File: src/rtl/priority_encoder_queue_pkg.sv
// Shared types and constants for the priority encoder queue.
// Holds the index-width derivation and the output-stage state encoding.
package priority_encoder_queue_pkg;

    typedef enum logic {
        EMPTY = 1'b0,
        FULL  = 1'b1
    } out_state_e;

    // Index width with a floor of one bit so N=1-style corner widths stay legal.
    function automatic int clog2_min1(input int n);
        int r;
        r = $clog2(n);
        return (r < 1) ? 1 : r;
    endfunction

endpackage

File: src/rtl/priority_encoder_queue_if.sv
// Request/consumer bundle for the priority encoder queue.
// The master side issues requests and backpressure; the slave side is the queue.
interface priority_encoder_queue_if
    import priority_encoder_queue_pkg::*;
#(
    parameter int N = 8,
    localparam int W = clog2_min1(N)
) ();

    logic [N-1:0] req_i;
    logic         clear_i;
    logic         out_ready;
    logic         out_valid;
    logic [W-1:0] out_idx;
    logic [W:0]   pend_cnt;
    logic         ovf_o;

    modport master (
        output req_i,
        output clear_i,
        output out_ready,
        input  out_valid,
        input  out_idx,
        input  pend_cnt,
        input  ovf_o
    );

    modport slave (
        input  req_i,
        input  clear_i,
        input  out_ready,
        output out_valid,
        output out_idx,
        output pend_cnt,
        output ovf_o
    );

endinterface

File: src/rtl/priority_encoder_queue_prio_pick.sv
// Combinational priority pick: winning index, its one-hot mask and an any-set flag.
// MSB_FIRST=1 favours the highest set bit, 0 favours the lowest.
module prio_pick
    import priority_encoder_queue_pkg::*;
#(
    parameter int N         = 8,
    parameter int MSB_FIRST = 1,
    localparam int W        = clog2_min1(N)
) (
    input  logic [N-1:0] req,
    output logic [W-1:0] index,
    output logic [N-1:0] mask,
    output logic         any
);

    // Scan toward the preferred end so the last hit seen is the winner.
    always_comb begin
        index = '0;
        for (int i = 0; i < N; i++) begin
            index = req[(MSB_FIRST != 0) ? i : (N - 1 - i)]
                  ? W'((MSB_FIRST != 0) ? i : (N - 1 - i))
                  : index;
        end
        any  = |req;
        mask = any ? ({{(N-1){1'b0}}, 1'b1} << index) : '0;
    end

endmodule

File: src/rtl/priority_encoder_queue.sv
// Pending-request register feeding a one-entry output stage through a priority pick.
// Tracks a registered popcount of pending lines and a sticky duplicate-request flag.
module priority_encoder_queue
    import priority_encoder_queue_pkg::*;
#(
    parameter int N         = 8,
    parameter int MSB_FIRST = 1,
    localparam int W        = clog2_min1(N)
) (
    input logic                     clk,
    input logic                     rst,
    priority_encoder_queue_if.slave bus
);

    logic [N-1:0] pend_r;
    logic [N-1:0] pend_next_s;
    logic [N-1:0] load_mask_s;
    logic [N-1:0] dup_s;
    logic [N-1:0] pick_mask_s;
    logic [W-1:0] pick_idx_s;
    logic         pick_any_s;
    logic         can_load_s;
    logic         load_s;
    logic [W:0]   cnt_next_s;
    logic [W:0]   cnt_r;
    logic [W-1:0] out_idx_r;
    logic         ovf_r;
    out_state_e   state_r;

    prio_pick #(
        .N         (N),
        .MSB_FIRST (MSB_FIRST)
    ) u_pick (
        .req   (pend_r),
        .index (pick_idx_s),
        .mask  (pick_mask_s),
        .any   (pick_any_s)
    );

    // Next pending state; a request on the line being served keeps its bit set.
    always_comb begin
        can_load_s  = (state_r == EMPTY) || bus.out_ready;
        load_s      = can_load_s && pick_any_s;
        load_mask_s = load_s ? pick_mask_s : '0;
        pend_next_s = (pend_r & ~load_mask_s) | bus.req_i;
        dup_s       = bus.req_i & pend_r & ~load_mask_s;
        cnt_next_s  = '0;
        for (int i = 0; i < N; i++) begin
            cnt_next_s = cnt_next_s + {{W{1'b0}}, pend_next_s[i]};
        end
    end

    // Pending register, its popcount and the sticky overflow flag.
    always_ff @(posedge clk or posedge rst) begin
        if (rst) begin
            pend_r <= '0;
            cnt_r  <= '0;
            ovf_r  <= 1'b0;
        end else if (bus.clear_i) begin
            pend_r <= '0;
            cnt_r  <= '0;
            ovf_r  <= 1'b0;
        end else begin
            pend_r <= pend_next_s;
            cnt_r  <= cnt_next_s;
            ovf_r  <= ovf_r | (|dup_s);
        end
    end

    // Output-stage FSM: a held index is never displaced until accepted.
    always_ff @(posedge clk or posedge rst) begin
        if (rst) begin
            state_r   <= EMPTY;
            out_idx_r <= '0;
        end else if (bus.clear_i) begin
            state_r   <= EMPTY;
            out_idx_r <= '0;
        end else begin
            case (state_r)
                EMPTY: begin
                    if (load_s) begin
                        state_r   <= FULL;
                        out_idx_r <= pick_idx_s;
                    end else begin
                        state_r   <= EMPTY;
                        out_idx_r <= out_idx_r;
                    end
                end
                FULL: begin
                    if (!bus.out_ready) begin
                        state_r   <= FULL;
                        out_idx_r <= out_idx_r;
                    end else if (load_s) begin
                        state_r   <= FULL;
                        out_idx_r <= pick_idx_s;
                    end else begin
                        state_r   <= EMPTY;
                        out_idx_r <= out_idx_r;
                    end
                end
                default: begin
                    state_r   <= EMPTY;
                    out_idx_r <= '0;
                end
            endcase
        end
    end

    assign bus.out_valid = (state_r == FULL);
    assign bus.out_idx   = out_idx_r;
    assign bus.pend_cnt  = cnt_r;
    assign bus.ovf_o     = ovf_r;

endmodule

File: src/flat_wrapper.sv
// flat-port wrapper written by rule: the top's interface ports become plain ports
module priority_encoder_queue_flat import priority_encoder_queue_pkg::*;
#(
    parameter int N         = 8,
    parameter int MSB_FIRST = 1,
    localparam int W        = clog2_min1(N)
)
  (clk, rst, bus_req_i, bus_clear_i, bus_out_ready, bus_out_valid, bus_out_idx, bus_pend_cnt, bus_ovf_o);
  priority_encoder_queue_if #(.N(N)) bus_i ();
  input logic clk;
  input logic rst;
  input wire logic [$bits(bus_i.req_i)-1:0] bus_req_i;
  input wire logic [$bits(bus_i.clear_i)-1:0] bus_clear_i;
  input wire logic [$bits(bus_i.out_ready)-1:0] bus_out_ready;
  output wire logic [$bits(bus_i.out_valid)-1:0] bus_out_valid;
  output wire logic [$bits(bus_i.out_idx)-1:0] bus_out_idx;
  output wire logic [$bits(bus_i.pend_cnt)-1:0] bus_pend_cnt;
  output wire logic [$bits(bus_i.ovf_o)-1:0] bus_ovf_o;
  assign bus_i.req_i = bus_req_i;
  assign bus_i.clear_i = bus_clear_i;
  assign bus_i.out_ready = bus_out_ready;
  assign bus_out_valid = bus_i.out_valid;
  assign bus_out_idx = bus_i.out_idx;
  assign bus_pend_cnt = bus_i.pend_cnt;
  assign bus_ovf_o = bus_i.ovf_o;
  priority_encoder_queue #(.N(N), .MSB_FIRST(MSB_FIRST)) u_core (.clk(clk), .rst(rst), .bus(bus_i));
endmodule
File: config.mk
export PLATFORM = ihp-sg13g2
export DESIGN_NAME = priority_encoder_queue_flat
export DESIGN_NICKNAME = d
export VERILOG_FILES = /design/src/rtl/priority_encoder_queue_pkg.sv /design/src/rtl/priority_encoder_queue_if.sv /design/src/rtl/priority_encoder_queue_prio_pick.sv /design/src/rtl/priority_encoder_queue.sv /design/src/flat_wrapper.sv
export SDC_FILE = /design/constraint.sdc
export NUM_CORES = 1
export LEC_CHECK = 0
export BUFFER_PORTS_ARGS = -buffer_cell sg13g2_buf_2
export CAP_MARGIN = 10
export CORE_AREA = 22 22 85 88
export DETAILED_ROUTE_END_ITERATION = 10
export DIE_AREA = 0 0 107 110
export GPL_ROUTABILITY_DRIVEN = 0
export HOLD_SLACK_MARGIN = 0.08
export PLACE_DENSITY = 0.8
export SKIP_LAST_GASP = 1
export SYNTH_ARGS = -nofsm -noshare
export SYNTH_HDL_FRONTEND = slang
export SYNTH_HIERARCHICAL = 1
export SYNTH_SLANG_ARGS = --single-unit
File: constraint.sdc
create_clock -name clk -period 2.5 [get_ports clk]
set_clock_uncertainty 0.15 [all_clocks]
set_input_delay 0.5 -clock clk [delete_from_list [all_inputs] [get_ports clk]]
set_output_delay 0.5 -clock clk [all_outputs]
set_load 0.03 [all_outputs]
# Word-level counts from Yosys, hierarchy flattened
# Index checks and enable logic that the tools add are counted.
# totals
output_inout_bits,9
mem_bits_ro,0
word_cells,45
register_bits,17
ramBits,0
input_bits,12
latchBits,0
n_memories,0
# classes
shifts,1
n_reduce_logical,4
muxes,20
multipliers,0
bitwise_logic,7
magnitude_cmp,0
eq_ne,1
addsub,7
n_div,0
# ops
op,n
$add 4x1->4,6
$and 8x8->8,3
$mux 8,3
$mux 3,7
$reduce_or 8->1,2
$not 8->8,1
$or 8x8->8,1
$shl 1x3->8 const A,1
$pmux 3 s2,1
$mux 1,5
$mux 2,2
$mux 4,1
$ne 3x3->1 const B,1
$add 1x1->2,1
$pmux 1 s2,1
$logic_and 1x1->1,1
$logic_or 1x1->1,1
$not 1->1,1
$or 1x1->1,1

# Depth between registers and ports, before layout
# Gate-level depths: netlist of run 1.
# depth
word_depth,21
mapped_depth,12
ltp_nobuf,11

# Hierarchy
# The synthesis of run 1 kept the hierarchy.
# by_module_without_submodules
mod,area_each_um2,seq_area_each_um2,instances,cells_each
priority_encoder_queue,1861.5,832.8,1,117
prio_pick,208.7,0.0,1,24

# Least setup slack after synthesis of run 1
# OpenSTA, ideal clock, no wires.
# synth_path
path_kind,register -> register
from,register u_core.pend_r[5]
to,"register u_core.cnt_r[1], in the netlist u_core/bus.pend_cnt[1]"
slack_ns,0.385
path_stages_with_launch,13
arrival_time_ns,1.844
path_buffers,1
t_required_ns,2.228
period_less_slack_ns,2.115
setup_time_ns,0.122
path_cell_list,dfrbpq_1 -> or4_1 -> nor4_2 -> nand2b_1 -> and2_1 -> buf_4 -> nand2_2 -> a21oi_2 -> xnor2_1 -> mux2_2 -> or3_1 -> nor3_2 -> mux2_1
# synth_between
elab_chain_len,17
word_cells_on_any_way,19
cone_classes,add/sub: 7; shift: 1; mux: 6; bitwise: 3; reduce/logical: 2
# synth_rtl
element,line_no,source
start: declaration,priority_encoder_queue.sv:15,logic [N-1:0] pend_r;
start signal: assignment,priority_encoder_queue.sv:64,pend_r <= pend_next_s;
$mux 3 * (3 in series),priority_encoder_queue_prio_pick.sv:21,? W'((MSB_FIRST != 0) ? i : (N - 1 - i))
named net u_core.pick_idx_s[2],priority_encoder_queue.sv:20,logic [W-1:0] pick_idx_s;
$shl 1x3->8 *,priority_encoder_queue_prio_pick.sv:25,"mask = any ? ({{(N-1){1'b0}}, 1'b1} << index) : '0;"
$mux 8 *,priority_encoder_queue_prio_pick.sv:25,
$mux 8 *,priority_encoder_queue.sv:44,load_mask_s = load_s ? pick_mask_s : '0;
$not 8->8 *,priority_encoder_queue.sv:45,pend_next_s = (pend_r & ~load_mask_s) | bus.req_i;
$and 8x8->8 *,priority_encoder_queue.sv:45,
$or 8x8->8 *,priority_encoder_queue.sv:45,
$add 1x1->2,priority_encoder_queue.sv:49,"cnt_next_s = cnt_next_s + {{W{1'b0}}, pend_next_s[i]};"
$add 4x1->4 (5 in series),priority_encoder_queue.sv:49,
$add 4x1->4 *,priority_encoder_queue.sv:49,
$mux 4 *,priority_encoder_queue.sv:59,end else if (bus.clear_i) begin
end signal: assignment,priority_encoder_queue.sv:65,cnt_r <= cnt_next_s;
end: declaration,priority_encoder_queue.sv:25,logic [W:0] cnt_r;
# Mark *: on every way through the listed nets, which the timed path passes. The rest lies on a longest branch.
# A chain may end at the register's enable or synchronous reset.

# Worst setup path in the final report of run 1
# layout_path
from,register u_core.pend_r[5]
to,"register u_core.cnt_r[2], in the netlist u_core/bus.pend_cnt[2]"
# Same word-level chain as after synthesis.

==> results of run 1 <==
[cell usage after synthesis, drive strengths merged]
library cell	instances	area, um2
a21oi	16	167
and3	8	102
a221oi	1	14.5
xor2	1	14.5
xnor2	7	102
dfrbpq	17	833
a21o	3	38.1
buf	6	65.3
nor2	17	127
a22oi	1	10.8
nand2	13	98.0
o21ai	3	27.2
or2	2	18.1
nand4	1	10.9
nor4	4	54.4
nand2b	3	32.7
and2	4	36.3
nand3b	1	12.7
or4	1	14.5
mux2	3	58.1
nand3	9	81.6
nor3	4	43.5
inv	11	59.9
nor2b	4	36.3
or3	1	12.7
[power by group through the flow]
stage / Combinational [mW] / Clock [mW] / Sequential (mW)
2_1_floorplan: 0.0941 / 0 / 0.432
3_3_place_gp: 0.145 / 0 / 0.415
3_5_place_dp: 0.149 / 0 / 0.416
4_1_cts: 0.150 / 0.111 / 0.410
5_1_grt: 0.163 / 0.126 / 0.412
6_report: 0.150 / 0.108 / 0.410
[final timing paths]
path	from	endpoint	slack, ns	depth (start not counted)
min reg2reg	u_core/bus.out_idx[0]$_DFFE_PP0P_	u_core/bus.out_idx[0]$_DFFE_PP0P_	0.15	2
min in group asynchronous	rst	u_core/bus.pend_cnt[2]$_DFF_PP0_	0.47	2
max reg2reg	u_core/pend_r[5]$_DFF_PP0_	u_core/bus.pend_cnt[2]$_DFF_PP0_	0.21	11
min	u_core/bus.out_idx[0]$_DFFE_PP0P_	u_core/bus.out_idx[0]$_DFFE_PP0P_	0.15	2
max	u_core/pend_r[5]$_DFF_PP0_	u_core/bus.pend_cnt[2]$_DFF_PP0_	0.21	11
max in group asynchronous	rst	u_core/pend_r[4]$_DFF_PP0_	1.46	3
[flip-flops by register name, summed over array words and instances (netlist names)]
register              count
u_core/pend_r             8
u_core/bus.pend_cnt       4
u_core/bus.out_idx        3
u_core/bus.out_valid      1
u_core/bus.ovf_o          1
[worst register-to-register path, delay by kind of cell, from the launching register on]
kind,cells,stage delay [ns]
simple gates,6,0.98
compound gates,3,0.37
flops,1,0.24
mux,1,0.22
xor+xnor,1,0.19
[stage by stage]
step	utilization [%]	worst slack, ns	hold WS, ns
after floorplan	-	0.385	0.218
after global placement	54.8	0.271	0.132
after detailed placement	54.8	0.199	0.136
after CTS	56.4	0.171	0.151
after global routing	56.5	0.0620	0.166
final	56.5	0.212	0.147
[per-layer routing]
layer / global-route usage [%] / routed length [um] / vias to the layer above
Metal5: 0 / 0 / -
Metal4: 0 / 201 / 0
Metal3: 5.45 / 1230 / 31
Metal2: 14.2 / 2230 / 442
Metal1: - / - / 541
[cell families after synthesis]
family	count (synthesis)
AOI/OAI and AO/OA	24
xor gates and xnor gates	8
buffers and inverters	17
DFF	17
muxes	3
and+or+nand+nor	72
[final cells by class]
class / instances / area, um2 / share of cell area, %
Timing Repair Buffer: 24 / 210 / 9.22
Clock buffer: 5 / 45.4 / 1.99
Sequential cell: 17 / 833 / 36.5
Multi-Input combinational cell: 107 / 1120 / 49.0
Inverter: 11 / 59.9 / 2.62
Clock inverter: 3 / 16.3 / 0.715
[layout by cell type, fill, tap and decap left out, types with 4 or more instances in the layout]
cell type / netlist / final
nand2_1: 12 / 12
nor2_1: 16 / 16
a21oi_1: 12 / 12
buf_2: 0 / 25
and3_1: 8 / 8
and2_1: 4 / 4
a21oi_2: 4 / 4
dfrbpq_1: 17 / 17
xnor2_1: 7 / 7
buf_1: 3 / 4
nor2b_1: 4 / 4
nand3_1: 9 / 9
inv_1: 11 / 14
[timing repair]
item,CTS,global route
gates resized for setup,0,1
setup endpoints to repair,0,1
setup buffers,0,0
==> summary.txt, run 1 <==
Placement
  • DP HPWL: 2940 um
  • Cell total after placement: 159
  • Number of port buffers: 20
  • Placed cell area: 2220 um2

Critical path
  • Crit path DAT: 2.19 ns
  • Max incr delay on CP: 0.29 ns
  • CP endpoint kind: flop
  • Crit-path max FO: 7
  • Top delay family on crit path: simple AND/OR/NAND/NOR gates
  • CP Launch Type: flop
  • CP Buf/Inv Count: 0
  • WS Path Type: flop to flop
  • Crit-path cells: or4_1 -> nor4_2 -> nand2b_2 -> and2_1 -> nand2_2 -> a21oi_2 -> xnor2_1 -> mux2_2 -> or3_1 -> a21o_1 -> a221oi_1
  • Req. time, crit path: 2.40 ns
  • CP max-delay cell: or4_1

Synth
  • Synthesized Nets: 153
  • Cells after synthesis: 141
  • FF+latch count, synth: 17
  • Largest family of logic cells by synthesized area: simple AND/OR/NAND/NOR gates
  • Mapped cell area: 2070 um2
  • Xor and xnor area share after synthesis: 5.61%
  • Post-synthesis mux area share: 2.80%
  • Post-synthesis simple-gate area fraction: 32.9%
  • Distinct cells, synth: 33
  • Yosys warns: 5
  • Compound-gate portion of the synthesized area: 12.4%
  • Post-synthesis sequential area ratio: 40.2%
  • Mean Syn Cell Area: 14.7 um2

Floorplan
  • Tapcells: 0
  • Initial Utilization: 51.2%
  • Die span in y: 110 um
  • I/O Pins: 21
  • Row Count: 17
  • Core area: 4040 um2
  • Chip width: 107 um
  • Die ar.: 11800 um2

Routing
  • Routed length per instance: 21.9 um
  • DR DRC count: 0
  • Avg Vias per Cell: 6.07
  • Via count: 1014
  • DRT antenna net count: 0
  • DRT iter0 DRCs: 99
  • Final WL: 3660 um
  • 1st-pass router iterations: 4

Power
  • Pint: 0.505 mW
  • Comb power frac: 22.4%
  • Cell area power density: 292 nW/um2
  • Power after layout: 0.667 mW
  • Sw frac: 24.4%
  • Peak supply drop: 1300 uV
  • Clock network power share: 16.1%
  • Flop pwr share: 61.4%
  • Net Sw Power: 0.163 mW
  • Cell leakage power: 121 nW

Run status
  • Outcome: finished, final reports clean

Timing
  • Period utilization: 91.5%
  • Unrepaired setup endpoints after global routing: no
  • Setup TNS Final: 0 ns
  • Max-fanout violation count: 0
  • Setup-failing EPs final: 0
  • Final hold vios: 0
  • Highest clock rate: 437 MHz
  • Clock period minus worst slack: 2.29 ns
  • Pins Over Slew Limit: 0
  • Worst-margin pin slew: 0.310 ns
  • Slew HR: 87.6%

Clocking
  • Clk sinks: 17
  • Clock transition at path regs: 0.06 ns
  • CTS H-tree lvls: 2
  • CTS Buffer Depth: 2
  • Skew-Pair Late Insertion Delay: 0.19 ns
  • CTS Root Cell: buf_2
  • Clock buffer count from CTS: 5
  • CTS Hold Bufs: 0
  • CTS tree: built

Worst hold path
  • Min-delay worst type: flop to flop

Global routing
  • Number of global-route vias before repair: 931
  • Overflow after GRT: 0
  • Global-route wire length before repair: 5890 um
  • Largest net degree at the start of global routing: 9
  • Total Routing Usage GR: 4.66%
  • Antenna violations before repair: 0

Run
  • Max_cap viols: 0

Cells and area
  • Share of layout cells above drive strength 1: 22.2%
  • Layout Cells excl Fill: 167
  • Antenna diodes: 0
  • Final net count: 178
  • Area growth from synthesis to layout: 10.3%
  • Fin area: 2280 um2
  • Fill count: 230
Note: power is estimated with default switching activity, not from simulation.
==> run 2: changes to the inputs <==
- GPL_TIMING_DRIVEN: default -> 0
==> run 2 against run 1 <==
Compared with the run above:
- wire length is 5.5% higher
- sequential cell count stayed put
- critical path depth is 1 higher
- hold slack better by 0.00059 ns
- setup slack worse by 0.048 ns
- first-iteration DRC count is 2.0% higher
- largest cell class unchanged
==> summary.txt, run 2 (same netlist as run 1, synthesis figures left out) <==
Floorplan
  • Tapcells: 0
  • Row Count: 17
  • Die span in y: 110 um
  • I/O Pins: 21
  • Core area: 4040 um2
  • Chip width: 107 um
  • Initial Utilization: 51.2%
  • Die ar.: 11800 um2

Routing
  • Routed length per instance: 22.3 um
  • Final WL: 3860 um
  • Via count: 1036
  • DR DRC count: 0
  • Avg Vias per Cell: 5.99
  • DRT iter0 DRCs: 101
  • 1st-pass router iterations: 4
  • DRT antenna net count: 0

Power
  • Peak supply drop: 2840 uV
  • Clock network power share: 15.6%
  • Pint: 0.510 mW
  • Cell leakage power: 115 nW
  • Comb power frac: 23.3%
  • Sw frac: 24.2%
  • Flop pwr share: 61.0%
  • Net Sw Power: 0.163 mW
  • Cell area power density: 287 nW/um2
  • Power after layout: 0.673 mW

Global routing
  • Largest net degree at the start of global routing: 9
  • Total Routing Usage GR: 5.06%
  • Number of global-route vias before repair: 979
  • Overflow after GRT: 0
  • Global-route wire length before repair: 6310 um
  • Antenna violations before repair: 0

Placement
  • Placed cell area: 2270 um2
  • DP HPWL: 3060 um
  • Number of port buffers: 19
  • Dpl ws: 0.126 ns
  • Cell total after placement: 164

Clocking
  • Skew-Pair Late Insertion Delay: 0.19 ns
  • CTS H-tree lvls: 2
  • CTS Buffer Depth: 2
  • CTS Root Cell: buf_2
  • CTS tree: built
  • Clock transition at path regs: 0.05 ns
  • Clock buffer count from CTS: 5
  • Clk sinks: 17

Timing
  • Setup-failing EPs final: 0
  • Highest clock rate: 428 MHz
  • Setup TNS Final: 0 ns
  • Post-route setup slack: 0.164 ns
  • Worst-margin pin slew: 0.297 ns
  • Final hold vios: 0
  • Max-fanout violation count: 0
  • Period utilization: 93.4%
  • Worst Hold Slack: 0.147 ns
  • Clock period minus worst slack: 2.34 ns
  • Pins Over Slew Limit: 0
  • Unrepaired setup endpoints after global routing: no
  • Slew HR: 88.2%

Critical path
  • CP max-delay cell: or4_1
  • WS Path Type: flop to flop
  • CP Launch Type: flop
  • Critical path's most frequent cell: xnor2_1
  • Req. time, crit path: 2.40 ns
  • Top delay family on crit path: simple AND/OR/NAND/NOR gates
  • Max incr delay on CP: 0.29 ns
  • Crit-path max FO: 7
  • Crit path DAT: 2.23 ns
  • Crit-path cells: or4_1 -> nor4_2 -> nand2b_2 -> nand3_1 -> a21oi_2 -> xnor2_1 -> xnor2_1 -> buf_2 -> mux2_2 -> or3_1 -> a21o_1 -> a221oi_1
  • CP Buf/Inv Count: 1
  • CP endpoint kind: flop

Cells and area
  • Share of layout cells above drive strength 1: 23.1%
  • Max reg flops: 8
  • Most frequent cells in the layout: 25 x buf_2, 17 x dfrbpq_1, 16 x nor2_1
  • Antenna diodes: 0
  • Area growth from synthesis to layout: 13.4%
  • Most flop-heavy register: u_core/pend_r
  • Layout Cells excl Fill: 173
  • Final net count: 184
  • Fin util: 58.1%
  • Most common cell after layout, fill and taps aside: buf_2
  • Fin area: 2350 um2

Worst hold path
  • Min-delay worst type: flop to flop

Run
  • Max_cap viols: 0

Run status
  • Outcome: finished, final reports clean
[run 2: final timing paths]
check	slack (ns)	start	to	depth (start not counted)
min reg2reg	0.15	u_core/bus.out_idx[1]$_DFFE_PP0P_	u_core/bus.out_idx[1]$_DFFE_PP0P_	2
max	0.16	u_core/pend_r[5]$_DFF_PP0_	u_core/bus.pend_cnt[2]$_DFF_PP0_	12
max reg2reg	0.16	u_core/pend_r[5]$_DFF_PP0_	u_core/bus.pend_cnt[2]$_DFF_PP0_	12
min	0.15	u_core/bus.out_idx[1]$_DFFE_PP0P_	u_core/bus.out_idx[1]$_DFFE_PP0P_	2
min in group asynchronous	0.39	rst	u_core/bus.ovf_o$_DFF_PP0_	2
max in group asynchronous	1.25	rst	u_core/bus.pend_cnt[0]$_DFF_PP0_	4
[run 2: final cells by class]
type                    count  area, um2
repair buffers             24        210
inverters                  11       59.9
fillers                   228       1690
plain buffers               6       65.3
multi-input cells         107       1120
clock inverters             3       16.3
flip-flops and latches     17        833
clock buffers               5       45.4
[run 2: timing repair]
| action | in CTS | in global routing |
|---|---|---|
| endpoints found under the hold margin | 0 | 0 |
| gates resized for setup | 0 | 1 |
| hold buffers | 0 | 0 |
| endpoints found under the setup margin | 0 | 2 |
| setup buffers | 0 | 1 |
[run 2: worst min-delay path, stage by stage, from the launching register on]
cell      delay [ns]
dfrbpq_1        0.18
nand2_1         0.03
a21oi_1         0.05
[run 2: power groups by stage]
stage | logic (mW) | registers [mW] | clock network (mW)
floorplan | 0.0941 | 0.432 | 0
finish | 0.157 | 0.411 | 0.105
CTS | 0.155 | 0.410 | 0.109
global route | 0.173 | 0.412 | 0.123
global placement | 0.148 | 0.415 | 0
detailed placement | 0.154 | 0.416 | 0
[run 2: routing by layer]
layer | routed length (um) | vias up | part of all wire, % | track usage [%]
Metal4 | 220 | 0 | 5.7 | 0.449
Metal2 | 2310 | 448 | 60 | 14.5
Metal1 | - | 554 | - | -
Metal5 | 0 | - | 0 | 0
Metal3 | 1330 | 34 | 34 | 6.27
==> run 3: changes to the inputs <==
- REMOVE_ABC_BUFFERS: default -> 1
- clock period: 2.5 -> 3.05 ns (I/O delays scaled with it)
==> run 3 against run 2 <==
Compared with the run above:
- critical path type unchanged
- combinational power fell by 22%
- core utilization fell by 1.8 points
- non-clock buffer count fell by 6
- cell count fell by 3.5%
- setup slack improved by 0.50 ns
- via count barely moved
- largest power group unchanged
- hold slack improved by 0.0064 ns
- sequential power fell by 18%
==> summary.txt, run 3 (same netlist as run 1, synthesis figures left out) <==
Timing
  • Max-fanout violation count: 0
  • Clock period minus worst slack: 2.38 ns
  • Pins Over Slew Limit: 0
  • Unrepaired setup endpoints after global routing: no
  • Worst Hold Slack: 0.154 ns
  • Worst-margin pin slew: 0.285 ns
  • Setup TNS Final: 0 ns
  • Highest clock rate: 420 MHz
  • Slew HR: 88.6%
  • Post-route setup slack: 0.669 ns
  • Period utilization: 78.1%
  • Final hold vios: 0
  • Setup-failing EPs final: 0

Critical path
  • Crit-path max FO: 7
  • CP max-delay cell: or4_1
  • Req. time, crit path: 2.96 ns
  • Worst R2R Path Depth: 11
  • CP endpoint kind: flop
  • Crit path DAT: 2.29 ns
  • R2r startpoint: u_core/pend_r[5]$_DFF_PP0_
  • WS Path Type: flop to flop
  • Crit-path cells: or4_1 -> nor4_2 -> nand2b_1 -> and2_1 -> nand2_2 -> a21oi_2 -> xnor2_1 -> mux2_2 -> or3_1 -> a21o_1 -> a221oi_1
  • Max incr delay on CP: 0.30 ns
  • Reg-to-Reg End: u_core/bus.pend_cnt[2]$_DFF_PP0_
  • R2r setup slk: 0.67 ns
  • CP Launch Type: flop

Routing
  • 1st-pass router iterations: 4
  • DR WL Metal3: 1380 um
  • Via count: 1037
  • DRT antenna net count: 0
  • Routed length per instance: 23.6 um
  • Metal4 Wirelength: 419 um
  • DR DRC count: 0
  • Avg Vias per Cell: 6.21
  • Routed length on Metal2: 2140 um
  • Final WL: 3950 um
  • Max Used Layer: Metal4
  • DRT iter0 DRCs: 89

Cells and area
  • Most frequent cells in the layout: 25 x buf_2, 17 x dfrbpq_1, 16 x nor2_1
  • Fill count: 216
  • Final net count: 178
  • Area growth from synthesis to layout: 9.99%
  • Most common cell after layout, fill and taps aside: buf_2
  • Most flop-heavy register: u_core/pend_r
  • Max reg flops: 8
  • Share of layout cells above drive strength 1: 21.6%
  • Antenna diodes: 0

Clocking
  • CTS Buffer Depth: 2
  • Post-CTS Resized: 0
  • Skew-Pair Late Insertion Delay: 0.19 ns
  • Post-CTS setup buffer count: 0
  • CTS Hold Bufs: 0
  • Clock buffer count from CTS: 5
  • CTS H-tree lvls: 2
  • Clock transition at path regs: 0.06 ns
  • Clk sinks: 17
  • CTS Root Cell: buf_2
  • CTS tree: built

Worst hold path
  • Min-delay worst type: flop to flop
  • Hold Path Origin: u_core/bus.out_idx[0]$_DFFE_PP0P_
  • Hold path cells: 2
  • Hold Path Sink: u_core/bus.out_idx[0]$_DFFE_PP0P_

Placement
  • Number of port buffers: 20
  • Dpl ws: 0.662 ns
  • DP HPWL: 3220 um

Global routing
  • Global-route wire length before repair: 6370 um
  • Total Routing Usage GR: 5.03%
  • Number of global-route vias before repair: 1007
  • Overflow after GRT: 0
  • Largest net degree at the start of global routing: 9
  • Antenna violations before repair: 0

Power
  • Cell leakage power: 123 nW
  • Power after layout: 0.548 mW
  • Peak supply drop: 1600 uV
  • Cell area power density: 241 nW/um2

Floorplan
  • Row Count: 17
  • Tapcells: 0
  • Die ar.: 11800 um2
  • I/O Pins: 21
  • Core area: 4040 um2
  • Initial Utilization: 51.2%
  • Die span in y: 110 um
  • Chip width: 107 um

Run status
  • Outcome: finished, final reports clean

Run
  • Max_cap viols: 0
## run 3: changes by cell type in the layout (fill, tap and decap cells not counted)
cell and delta:
nand2b_2 -1, buf_4 -3, buf_1 -3, nand2b_1 +1
## run 3: power by group
part	total [mW]	switching, mW	internal [mW]
registers	0.337	0.0101	0.326
logic	0.123	0.0716	0.0514
clock network	0.0885	0.0529	0.0355
## run 3: layer usage
metal | track usage [%] | vias to the layer above
Metal2 | 14.6 | 439
Metal4 | 0.613 | 0
Metal5 | 0 | -
Metal1 | - | 538
Metal3 | 5.96 | 60
## run 3: worst max-delay path by stage
stage	from	slack, ns	end	depth (start not counted)
after global placement	bus_out_ready	0.74	u_core/bus.pend_cnt[2]$_DFF_PP0_	10
after CTS	u_core/pend_r[5]$_DFF_PP0_	0.68	u_core/bus.pend_cnt[1]$_DFF_PP0_	11
final	u_core/pend_r[5]$_DFF_PP0_	0.67	u_core/bus.pend_cnt[2]$_DFF_PP0_	11
after detailed placement	bus_out_ready	0.66	u_core/bus.pend_cnt[1]$_DFF_PP0_	10
after floorplan	bus_out_ready	0.90	u_core/bus.pend_cnt[1]$_DFF_PP0_	9
after global routing	u_core/pend_r[5]$_DFF_PP0_	0.52	u_core/bus.pend_cnt[2]$_DFF_PP0_	11
## run 3: layout make-up
cell class	instances	area (um2)	share of cell area (%)
clock buffers	5	45.4	1.99
multi-input cells	107	1110	48.8
inverters	11	59.9	2.63
repair buffers	24	210	9.24
clock inverters	3	16.3	0.717
flip-flops and latches	17	833	36.6
## run 3: per-stage QoR
step | util [%] | instance area [um2] | cells
detailed placement | 54.8 | 2220 | 159
CTS | 56.4 | 2280 | 167
finish | 56.4 | 2280 | 167
floorplan | - | 2000 | 135
global route | 56.4 | 2280 | 167
global placement | 54.1 | 2190 | 155
## run 3: worst max-delay path: cells and delay by family, from the launching register on
| kind | cells | cell delay, ns |
|---|---|---|
| AND/OR/NAND/NOR | 6 | 1.06 |
| AO/OA/AOI/OAI | 3 | 0.37 |
| flip-flops | 1 | 0.24 |
| multiplexers | 1 | 0.22 |
| XOR/XNOR | 1 | 0.21 |
